$ cat src/rtl/multicycle_ctrl_fsm.sv
// Multicycle MIPS control unit: Moore FSM whose selects and enables depend on the state only.
// Define CTRL_OVF_EXC_EN to trap ALU overflow on add/sub/addi into an overflow exception.
module multicycle_ctrl_fsm #(
    parameter int unsigned MEM_WAIT = 1,
    parameter int unsigned SEL_W    = 3,
    parameter int unsigned STATE_W  = 5
) (
    input  logic               clock,
    input  logic               reset,
    input  logic [5:0]         op,
    input  logic [5:0]         funct,
    input  logic               overflow,
    output logic [SEL_W-1:0]   IorD,
    output logic               MemOp,
    output logic [SEL_W-1:0]   ALUSrcA,
    output logic [SEL_W-1:0]   ALUSrcB,
    output logic [SEL_W-1:0]   ALUOp,
    output logic [1:0]         PCSource,
    output logic               ExcSel,
    output logic               PCWrite,
    output logic               PCWriteCond,
    output logic               EPCWrite,
    output logic               IRWrite,
    output logic               AWrite,
    output logic               BWrite,
    output logic               ALUWrite,
    output logic               MDRWrite,
    output logic               RegWrite,
    output logic [2:0]         Cond,
    output logic [1:0]         RegDst,
    output logic [1:0]         MemToReg,
    output logic [STATE_W-1:0] state_o
);

    localparam int unsigned WAIT_W = 4;
    localparam int unsigned WaitLastInt = (MEM_WAIT > 0) ? MEM_WAIT - 1 : 0;
    localparam logic [WAIT_W-1:0] WaitLast = WAIT_W'(WaitLastInt);

    typedef enum logic [STATE_W-1:0] {
        StReset, StFetch, StFwait, StIrLoad, StDecode,
        StRExec, StRWb, StAddiExec, StIWb,
        StLwAddr, StLwMem, StLwWait, StLwMdr, StLwWb,
        StSwAddr, StSwMem, StBeq, StBne, StJump,
        StOpcExc, StOvfExc
    } state_e;

    state_e            state_q, state_d;
    logic [WAIT_W-1:0] cnt_q, cnt_d;
    logic [SEL_W-1:0]  alu_op_q, alu_op_d;

    always_ff @(posedge clock or negedge reset) begin
        if (!reset) begin
            state_q  <= StReset;
            cnt_q    <= '0;
            alu_op_q <= '0;
        end else begin
            state_q  <= state_d;
            cnt_q    <= cnt_d;
            alu_op_q <= alu_op_d;
        end
    end

`ifndef CTRL_OVF_EXC_EN
    logic unused_overflow;
    assign unused_overflow = overflow;
`endif

    always_comb begin
        state_d  = state_q;
        cnt_d    = cnt_q;
        alu_op_d = alu_op_q;
        case (state_q)
            StReset:  state_d = StFetch;
            StFetch: begin
                cnt_d   = '0;
                state_d = (MEM_WAIT > 0) ? StFwait : StIrLoad;
            end
            StFwait: begin
                if (cnt_q == WaitLast) state_d = StIrLoad;
                else                   cnt_d   = cnt_q + WAIT_W'(1);
            end
            StIrLoad: state_d = StDecode;
            StDecode: begin
                case (op)
                    6'h00: begin
                        state_d = StRExec;
                        case (funct)
                            6'h20:   alu_op_d = SEL_W'(1);
                            6'h22:   alu_op_d = SEL_W'(2);
                            6'h24:   alu_op_d = SEL_W'(3);
                            default: state_d  = StOpcExc;
                        endcase
                    end
                    6'h08:   state_d = StAddiExec;
                    6'h23:   state_d = StLwAddr;
                    6'h2B:   state_d = StSwAddr;
                    6'h04:   state_d = StBeq;
                    6'h05:   state_d = StBne;
                    6'h02:   state_d = StJump;
                    default: state_d = StOpcExc;
                endcase
            end
            StRExec: begin
                state_d = StRWb;
`ifdef CTRL_OVF_EXC_EN
                // Logical and cannot overflow; only add/sub trap.
                if (overflow && alu_op_q != SEL_W'(3)) state_d = StOvfExc;
`endif
            end
            StAddiExec: begin
                state_d = StIWb;
`ifdef CTRL_OVF_EXC_EN
                if (overflow) state_d = StOvfExc;
`endif
            end
            StLwAddr: state_d = StLwMem;
            StLwMem: begin
                cnt_d   = '0;
                state_d = (MEM_WAIT > 0) ? StLwWait : StLwMdr;
            end
            StLwWait: begin
                if (cnt_q == WaitLast) state_d = StLwMdr;
                else                   cnt_d   = cnt_q + WAIT_W'(1);
            end
            StLwMdr:  state_d = StLwWb;
            StSwAddr: state_d = StSwMem;
            StRWb, StIWb, StLwWb, StSwMem, StBeq, StBne, StJump, StOpcExc, StOvfExc:
                state_d = StFetch;
            default:  state_d = StReset;
        endcase
    end

    // Outputs are forced low while reset is held, even though the state already reads RESET.
    always_comb begin
        IorD        = '0;
        MemOp       = 1'b0;
        ALUSrcA     = '0;
        ALUSrcB     = '0;
        ALUOp       = '0;
        PCSource    = 2'd0;
        ExcSel      = 1'b0;
        PCWrite     = 1'b0;
        PCWriteCond = 1'b0;
        EPCWrite    = 1'b0;
        IRWrite     = 1'b0;
        AWrite      = 1'b0;
        BWrite      = 1'b0;
        ALUWrite    = 1'b0;
        MDRWrite    = 1'b0;
        RegWrite    = 1'b0;
        Cond        = 3'd0;
        RegDst      = 2'd0;
        MemToReg    = 2'd0;
        if (reset) begin
            case (state_q)
                StReset: begin
                    RegWrite = 1'b1;
                    RegDst   = 2'd2;
                    MemToReg = 2'd2;
                end
                StFetch: begin
                    ALUSrcB = SEL_W'(1);
                    ALUOp   = SEL_W'(1);
                    PCWrite = 1'b1;
                end
                StIrLoad: IRWrite = 1'b1;
                StDecode: begin
                    AWrite   = 1'b1;
                    BWrite   = 1'b1;
                    ALUWrite = 1'b1;
                    ALUSrcB  = SEL_W'(3);
                    ALUOp    = SEL_W'(1);
                end
                StRExec: begin
                    ALUSrcA  = SEL_W'(1);
                    ALUOp    = alu_op_q;
                    ALUWrite = 1'b1;
                end
                StRWb: begin
                    RegWrite = 1'b1;
                    RegDst   = 2'd1;
                end
                StAddiExec, StLwAddr, StSwAddr: begin
                    ALUSrcA  = SEL_W'(1);
                    ALUSrcB  = SEL_W'(2);
                    ALUOp    = SEL_W'(1);
                    ALUWrite = 1'b1;
                end
                StIWb:   RegWrite = 1'b1;
                StLwMem: IorD     = SEL_W'(1);
                StLwMdr: MDRWrite = 1'b1;
                StLwWb: begin
                    RegWrite = 1'b1;
                    MemToReg = 2'd1;
                end
                StSwMem: begin
                    IorD  = SEL_W'(1);
                    MemOp = 1'b1;
                end
                StBeq, StBne: begin
                    ALUSrcA     = SEL_W'(1);
                    ALUOp       = SEL_W'(2);
                    PCWriteCond = 1'b1;
                    PCSource    = 2'd1;
                    Cond        = (state_q == StBeq) ? 3'd1 : 3'd2;
                end
                StJump: begin
                    PCWrite  = 1'b1;
                    PCSource = 2'd2;
                end
                StOpcExc, StOvfExc: begin
                    EPCWrite = 1'b1;
                    PCWrite  = 1'b1;
                    PCSource = 2'd3;
                    ExcSel   = (state_q == StOvfExc);
                end
                default: ;
            endcase
        end
    end

    assign state_o = state_q;

endmodule

$ cat config.mk
export PLATFORM = ihp-sg13g2
export DESIGN_NAME = multicycle_ctrl_fsm
export DESIGN_NICKNAME = d
export VERILOG_FILES = /design/src/rtl/multicycle_ctrl_fsm.sv
export SDC_FILE = /design/constraint.sdc
export NUM_CORES = 1
export LEC_CHECK = 0
export ABC_AREA = 1
export BUFFER_PORTS_ARGS = -buffer_cell sg13g2_buf_2
export CORE_MARGIN = 20
export CORE_UTILIZATION = 46
export DETAILED_ROUTE_END_ITERATION = 16
export GPL_TIMING_DRIVEN = 0
export PLACE_DENSITY_LB_ADDON = 0.15
export SLEW_MARGIN = 20
export SYNTH_ARGS = -nofsm -noshare
export SYNTH_HDL_FRONTEND = slang
export SYNTH_SLANG_ARGS = --single-unit
$ cat constraint.sdc
create_clock -name clock -period 0.9 [get_ports clock]
set_input_delay 0.18 -clock clock [delete_from_list [all_inputs] [get_ports clock]]
set_output_delay 0.18 -clock clock [all_outputs]
set_load 0.05 [all_outputs]
After elaboration in Yosys (flattened, before gate mapping):

Index checks and enable logic that the tools add are counted.

* $add $sub $neg: 1
* reductions and logical operators: 21
* eq/ne operators: 32
* mux-type cells: 45

Operators by type and width (number)
* $pmux W5 S12: 1
* $eq A5 B4 Y1 const B: 8
* $pmux W5 S7: 1
* $eq A6 B6 Y1 const B: 5
* $eq A5 B5 Y1 const B: 5
* $mux W1: 23
* $eq A5 B3 Y1 const B: 4
* $pmux W3 S3: 2
* $mux W5: 3
* $mux W2: 7
* $eq A6 B3 Y1 const B: 2
* $pmux W2 S3: 2
* $eq A5 B2 Y1 const B: 2
* $reduce_or A10 Y1: 1
* $reduce_or A2 Y1: 5
* $reduce_or A5 Y1: 2
* $pmux W2 S2: 2
* $pmux W4 S2: 1
* $reduce_or A4 Y1: 2
* $eq A6 B2 Y1 const B: 1
* $eq A6 B4 Y1 const B: 1
* $logic_not A6 Y1: 1
* $mux W3: 2
* $ne A2 B2 Y1 const B: 3
* other kinds (11): 13

* input bits: 15
* output and inout bits: 37
* flip-flop bits (word level): 12
* logic and storage cells: 102

Logic depth before layout (Yosys ltp):

Gate-level depths: netlist of run 1.

* depth in word-level cells: 5
* depth in mapped cells: 10
* depth with buffers taken out: 10

Least setup slack after synthesis of run 1:

OpenSTA, ideal clock, no wires.

* path kind: flip-flop to output port
* from: register state_q[2] (netlist: state_o[2])
* to: output port RegWrite
* slack: -0.772 ns
* data required time: 0.720 ns
* arrival time: 1.492 ns
* stages on the path, launching flop included: 7
* path buffers: 0
* cells stage by stage: dfrbpq_1 inv_2 nor3_2 inv_1 nor3_1 inv_1 o21ai_1

* longest elaborated chain between the ends: 4
* elaborated cells on any way between the ends: 7
* those cells by class: eq/ne: 3; mux: 2; reduce/logical: 2

Ends and longest elaborated chain
* start: declaration: line 47 `state_e state_q, state_d;`
* start signal: assignment: line 53 `state_q <= StReset;`
* start signal: assignment: line 57 `state_q <= state_d;`
* $eq A5 B3 Y1 (tied with other cells): line 155 `case (state_q)`
* $reduce_or A4 Y1 (no source line) *
* $mux W1 *: line 155
* $mux W1 *: line 154 `if (reset) begin`
* end: declaration: line 28 `output logic RegWrite,`

Mark *: on every way between the ends. The rest lies on a longest branch, timed or not.

Worst setup path in the final report of run 1:

* from: register state_q[4] (netlist: state_o[4])
* to: output port RegWrite

The elaborated chain is that of the path after synthesis.

==> impl_metrics.json, run 1 <==
{
  "grt_use_total_pct": 10.31,
  "period_needed_ns": 1.388,
  "grt_max_degree": 9,
  "yosys_warnings": 1,
  "hold_depth": 3,
  "firstDrtPassIters": 4,
  "r2r_slack_ns": -0.49,
  "cts_tree": "built",
  "r2r_cells": 14,
  "hold_path_end": "alu_op_q[1]$_DFFE_PN0P_",
  "wl_per_cell_um": 31.18,
  "hp-start": "funct[2]",
  "critical_path_class": "reg -> out",
  "initial_utilization_pct": 51.27,
  "clk_path_buf_depth": 2,
  "yosys.cell_types.count": 23,
  "cap_violations": 0,
  "syn_inst": 195,
  "core_area_sq_mm": 0.004006,
  "h-tree-depth": 1,
  "layout_commonest_cell": "buf_1",
  "hp-class": "in -> reg",
  "wirelength_um": 10130,
  "drv_fanout": 0,
  "cpMostUsedCell": "nor3_2",
  "floorplan.io_pins": 52,
  "ys_seq_area_share_pct": 26.24,
  "nWellTaps": 0,
  "rows": 16,
  "area_delta_synth_final_pct": 91.34,
  "slew_violations": 0,
  "period_share_pct": 154.2,
  "gp_congestion": 0.5238,
  "clk_pin_slew_worst_paths_ns": 0.07,
  "path_cells": "buf_8 -> nor3_2 -> inv_2 -> buf_1 -> nor3_2 -> inv_1 -> o21ai_1 -> buf_4",
  "placed_cells": 248,
  "r2r_end": "state_o[1]$_DFFE_PN0P_",
  "worst_pin_slew_ns": 0.2407,
  "cts_root_buffer": "buf_2",
  "critPathLaunch": "state_o[4]$_DFFE_PN0P_",
  "avgViaCountPerCell": 6.382,
  "timing.final.ws_setup_ns": -0.4879,
  "hold_viol_final": 0,
  "max_stage_delay_ns": 0.21,
  "post_route_cells_drive_above_1_share_pct": 50.46,
  "die_height_um": 106.8,
  "violations": "negative setup slack",
  "fin_util_pct": 98.10,
  "cts_sinks": 11,
  "drc": 0,
  "critPathSlowestCell": "dfrbpq_2",
  "layout.cells.non_filler": 325,
  "first_global_vias": 1804,
  "initialDrtViolationCount": 326,
  "critPathLaunchType": "flop",
  "p_leak_nw": 72.51,
  "finalSetupViolCount": 36,
  "max_freq_mhz": 720.5,
  "pre_cts_slack_ns": -0.8001,
  "fin_skew_ns": 0.002123,
  "synth_area_per_cell_sq_um": 10.53,
  "rr_startpoint": "state_o[2]$_DFFE_PN0P_",
  "ant_nets": 0,
  "dp_hpwl_um": 3938,
  "port_buffers": 43,
  "vias": 2074,
  "grt_first_pass_wirelength_um": 12470,
  "end_kind": "output pin",
  "clock_latency_ns": 0.17,
  "rsz0062_at_grt": "yes",
  "diodes": 0,
  "hold_buffers": 0,
  "crit_fanout": 6,
  "antenna_found_initial": 0,
  "ys_seq_elements": 11,
  "power.total_w": 0.003723,
  "timing.slew.headroom_pct": 90.40,
  "nets": 341,
  "cp.required_ns": 0.72,
  "fin_tns_setup_ns": -13.68,
  "p_per_area_mw_per_mm2": 947.4,
  "die_w_um": 106.8,
  "syn_area_sq_mm": 0.002054,
  "grt_overflow": 0,
  "status": "finished, violations left",
  "layout_common_cells": "58 x buf_1, 36 x buf_2, 33 x buf_8, 26 x nand2_2, 24 x nand2_1",
  "numCtsBuffers": 3,
  "max-vdd-ir-drop_mv": 8.715,
  "die_area_sq_mm": 0.01141,
  "arrival_ns": 1.21
}
[worst max-delay path: cells and delay by family (launching register included)]
kind,cells,cell delay (ns)
and+or+nand+nor,2,0.29
AOI/OAI and AO/OA,1,0.06
DFF,1,0.21
buffers and inverters,5,0.48
[kinds of logic (layout without fill, tap and decap cells)]
group,after synthesis,count (layout),synth area share [%]
XOR/XNOR,1,1,0.7067
AO/OA/AOI/OAI,13,13,6.005
AND/OR/NAND/NOR,129,129,54.15
other,1,7,0.3534
flip-flops,11,11,26.24
buffers and inverters,40,164,12.54
[per-stage QoR]
stage / hold slack (ns) / cell area (sq um)
global route: 0.1951 / 3930
detailed placement: 0.3070 / 2627
global placement: 0.2999 / 2598
floorplan: 0.2770 / 2208
CTS: 0.1815 / 3529
finish: 0.1954 / 3930
[registers in the layout (all words and copies together) (netlist names)]
name	cells
cnt_q	4
alu_op_q	2
state_o	5
[cell type report]
class                      count  area, sq um
inverter                      30        214.1
tie                            7        50.80
multi-input combinational    143         1437
fill                          34        76.20
sequential                    11        547.9
clock inverter                 1        5.443
clock buffer                   3        27.22
timing repair buffer         121         1550
buffer                         9        97.98
[power by group]
| group | internal (W) | switching (W) |
|---|---|---|
| Combinational | 0.00112 | 0.00156 |
| Sequential | 0.000778 | 0.0000808 |
| Clock | 0.0000702 | 0.000111 |
[routing by layer]
| metal | routed length, um | track usage, % |
|---|---|---|
| Metal3 | 3830 | 13.67 |
| Metal4 | 1974 | 1.828 |
| Metal5 | 130 | 0 |
| Metal2 | 4199 | 27.86 |
[cells in the mapped netlist]
master     n  area [sq um]
nand2_1   43         312.1
nor2_1    32         232.2
inv_1     23         125.2
nand3_1   15         136.1
dfrbpq_1  11         538.9
nor2_2    10         108.9
buf_1      9         65.32
nor3_1     9         81.65
nand2_2    7         76.20
a21oi_1    6         54.43
nor2b_1    6         54.43
inv_2      5         36.29
o21ai_1    5         45.36
nor3_2     3         48.99
inv_4      2         21.77
nor4_2     2         43.55
a21o_1     1         12.70
a22oi_1    1         10.85
and2_1     1         9.072
buf_2      1         9.072
nand2b_1   1         9.072
tielo      1         7.258
xnor2_1    1         14.52
[how the worst max path moves through the flow]
stage / end / slack (ns) / cells past startpoint
floorplan: PCSource[0] / -0.50 / 5
global placement: ALUOp[0] / -0.40 / 8
detailed placement: ALUOp[0] / -0.80 / 11
CTS: ALUSrcA[0] / -0.34 / 10
global route: state_o[1]$_DFFE_PN0P_ / -0.56 / 14
finish: RegWrite / -0.49 / 8
[timing repair]
item | CTS | global route
pin swaps | 30 | 21
hold endpoints to repair | 0 | 0
gates resized for setup | 80 | 49
setup endpoints to repair | 37 | 39
setup buffers | 63 | 33
(Power assumes the default switching activity.)
==> run 2, diff against run 1 <==
--- a/config.mk
+++ b/config.mk
@@ -12,6 +12,7 @@
 export DETAILED_ROUTE_END_ITERATION = 16
 export GPL_TIMING_DRIVEN = 0
 export PLACE_DENSITY_LB_ADDON = 0.15
+export REMOVE_ABC_BUFFERS = 1
 export SLEW_MARGIN = 20
 export SYNTH_ARGS = -nofsm -noshare
 export SYNTH_HDL_FRONTEND = slang
==> impl_metrics.json, run 2 (synthesized netlist as in run 1, its figures left out) <==
{
  "dp_hpwl_um": 4114,
  "pre_cts_slack_ns": -0.4619,
  "rows": 16,
  "layout.cells.non_filler": 296,
  "period_needed_ns": 1.432,
  "grt_overflow": 0,
  "area_delta_synth_final_pct": 73.06,
  "die_area_sq_mm": 0.01141,
  "timing.final.ws_setup_ns": -0.5325,
  "gp_congestion": 0.5170,
  "die_height_um": 106.8,
  "grt_max_degree": 9,
  "p_per_area_mw_per_mm2": 955.5,
  "finalSetupViolCount": 37,
  "wirelength_um": 9128,
  "fin_util_pct": 88.72,
  "grt_use_total_pct": 8.767,
  "first_global_vias": 1598,
  "die_w_um": 106.8,
  "placed_cells": 238,
  "path_cells": "inv_2 -> nor3_2 -> buf_1 -> nand2_2 -> nor2_2 -> inv_2 -> nand2_2 -> a21oi_1 -> nand2_2 -> buf_8",
  "max-vdd-ir-drop_mv": 11.73,
  "clk_path_buf_depth": 2,
  "port_buffers": 43,
  "cp.required_ns": 0.72,
  "fin_tns_setup_ns": -14.08,
  "firstDrtPassIters": 4,
  "arrival_ns": 1.25,
  "critPathLaunchType": "flop",
  "antenna_found_initial": 0,
  "layout_commonest_cell": "buf_1",
  "drc": 0,
  "clock_latency_ns": 0.16,
  "core_area_sq_mm": 0.004006,
  "cts_tree": "built",
  "largest_reg_flops": 5,
  "slew_violations": 0,
  "fin_area_sq_mm": 0.003554,
  "nFillCells": 105,
  "grt_first_pass_wirelength_um": 10860,
  "hold_buffers": 0,
  "crit_fanout": 6,
  "max_stage_delay_ns": 0.25,
  "h-tree-depth": 1,
  "numCtsBuffers": 3,
  "critical_path_class": "reg -> out",
  "critPathSlowestCell": "dfrbpq_2",
  "drv_fanout": 0,
  "hp-class": "in -> reg",
  "dpl_cell_area_sq_mm": 0.002442,
  "cts_sinks": 11,
  "layout_common_cells": "35 x buf_1, 33 x buf_2, 30 x nand2_1, 28 x buf_8, 22 x nor2_2",
  "p_leak_nw": 77.93,
  "r2r_slack_ns": -0.40,
  "cpMostUsedCell": "nand2_2",
  "max_freq_mhz": 698.1,
  "nWellTaps": 0,
  "ant_nets": 0,
  "timing.slew.headroom_pct": 91.38,
  "diodes": 0,
  "nets": 312,
  "end_kind": "output pin",
  "cts_root_buffer": "buf_2",
  "worst_pin_slew_ns": 0.2160,
  "hold_viol_final": 0,
  "clk_pin_slew_worst_paths_ns": 0.06,
  "violations": "negative setup slack",
  "status": "finished, violations left",
  "period_share_pct": 159.2,
  "post_route_cells_drive_above_1_share_pct": 50.34,
  "avgViaCountPerCell": 6.318,
  "initial_utilization_pct": 51.27,
  "initialDrtViolationCount": 252,
  "rsz0062_at_grt": "yes",
  "vias": 1870,
  "cap_violations": 0,
  "wl_per_cell_um": 30.84,
  "fin_skew_ns": 0.002432,
  "floorplan.io_pins": 52
}
## run 2: changes by cell type in the layout (fill, tap and decap cells not counted), sizes merged
cell / change
buf: -29
## run 2: routing by layer
metal   global-route usage (%)  wire [um]  vias up
Metal5                       0         23        -
Metal4                   1.175       1474        8
Metal3                   12.47       3738      236
Metal2                   22.94       3893      828
Metal1                       -          -      798
## run 2: where the power goes
group,internal [W],switching [W]
Clock,0.0000699,0.000100
Sequential,0.000780,0.0000921
Combinational,0.000887,0.00147
## run 2: worst max-delay path: cells and delay by family, from the launching register on
family,cells,cell delay (ns)
AOI/OAI and AO/OA,1,0.07
buffers and inverters,4,0.33
DFF,1,0.25
and+or+nand+nor,5,0.42
## run 2: repair_timing
| item | in CTS | in global routing |
|---|---|---|
| setup buffers | 47 | 22 |
| pin swaps | 13 | 23 |
| endpoints found under the setup margin | 36 | 39 |
| resized for setup | 83 | 47 |
## run 2: final timing paths
check	from	to	cells after the start
worst min register to register	cnt_q[2]$_DFFE_PN0P_	cnt_q[2]$_DFFE_PN0P_	2
max in group asynchronous	reset	cnt_q[2]$_DFFE_PN0P_	2
worst max register to register	state_o[2]$_DFFE_PN0P_	state_o[3]$_DFFE_PN0P_	12
worst max-delay path	state_o[2]$_DFFE_PN0P_	ALUOp[0]	10
worst min-delay path	funct[2]	alu_op_q[1]$_DFFE_PN0P_	3
min in group asynchronous	reset	state_o[1]$_DFFE_PN0P_	1
## run 2: stage by stage
step | total power, W | hold WS [ns]
2_1_floorplan | 0.001824 | 0.2770
6_report | 0.003396 | 0.1855
3_3_place_gp | 0.002169 | 0.3065
5_1_grt | 0.003491 | 0.1995
4_1_cts | 0.002842 | 0.1778
3_5_place_dp | 0.002199 | 0.3145
## run 2: cell type report
cell class | count | area [sq um] | area share (%)
Timing Repair Buffer | 101 | 1303 | 36.65
Multi-Input combinational cell | 143 | 1410 | 39.66
Inverter | 30 | 210.5 | 5.921
Clock buffer | 3 | 27.22 | 0.7657
Tie cell | 7 | 50.80 | 1.429
Clock inverter | 1 | 5.443 | 0.1531
Sequential cell | 11 | 547.9 | 15.42
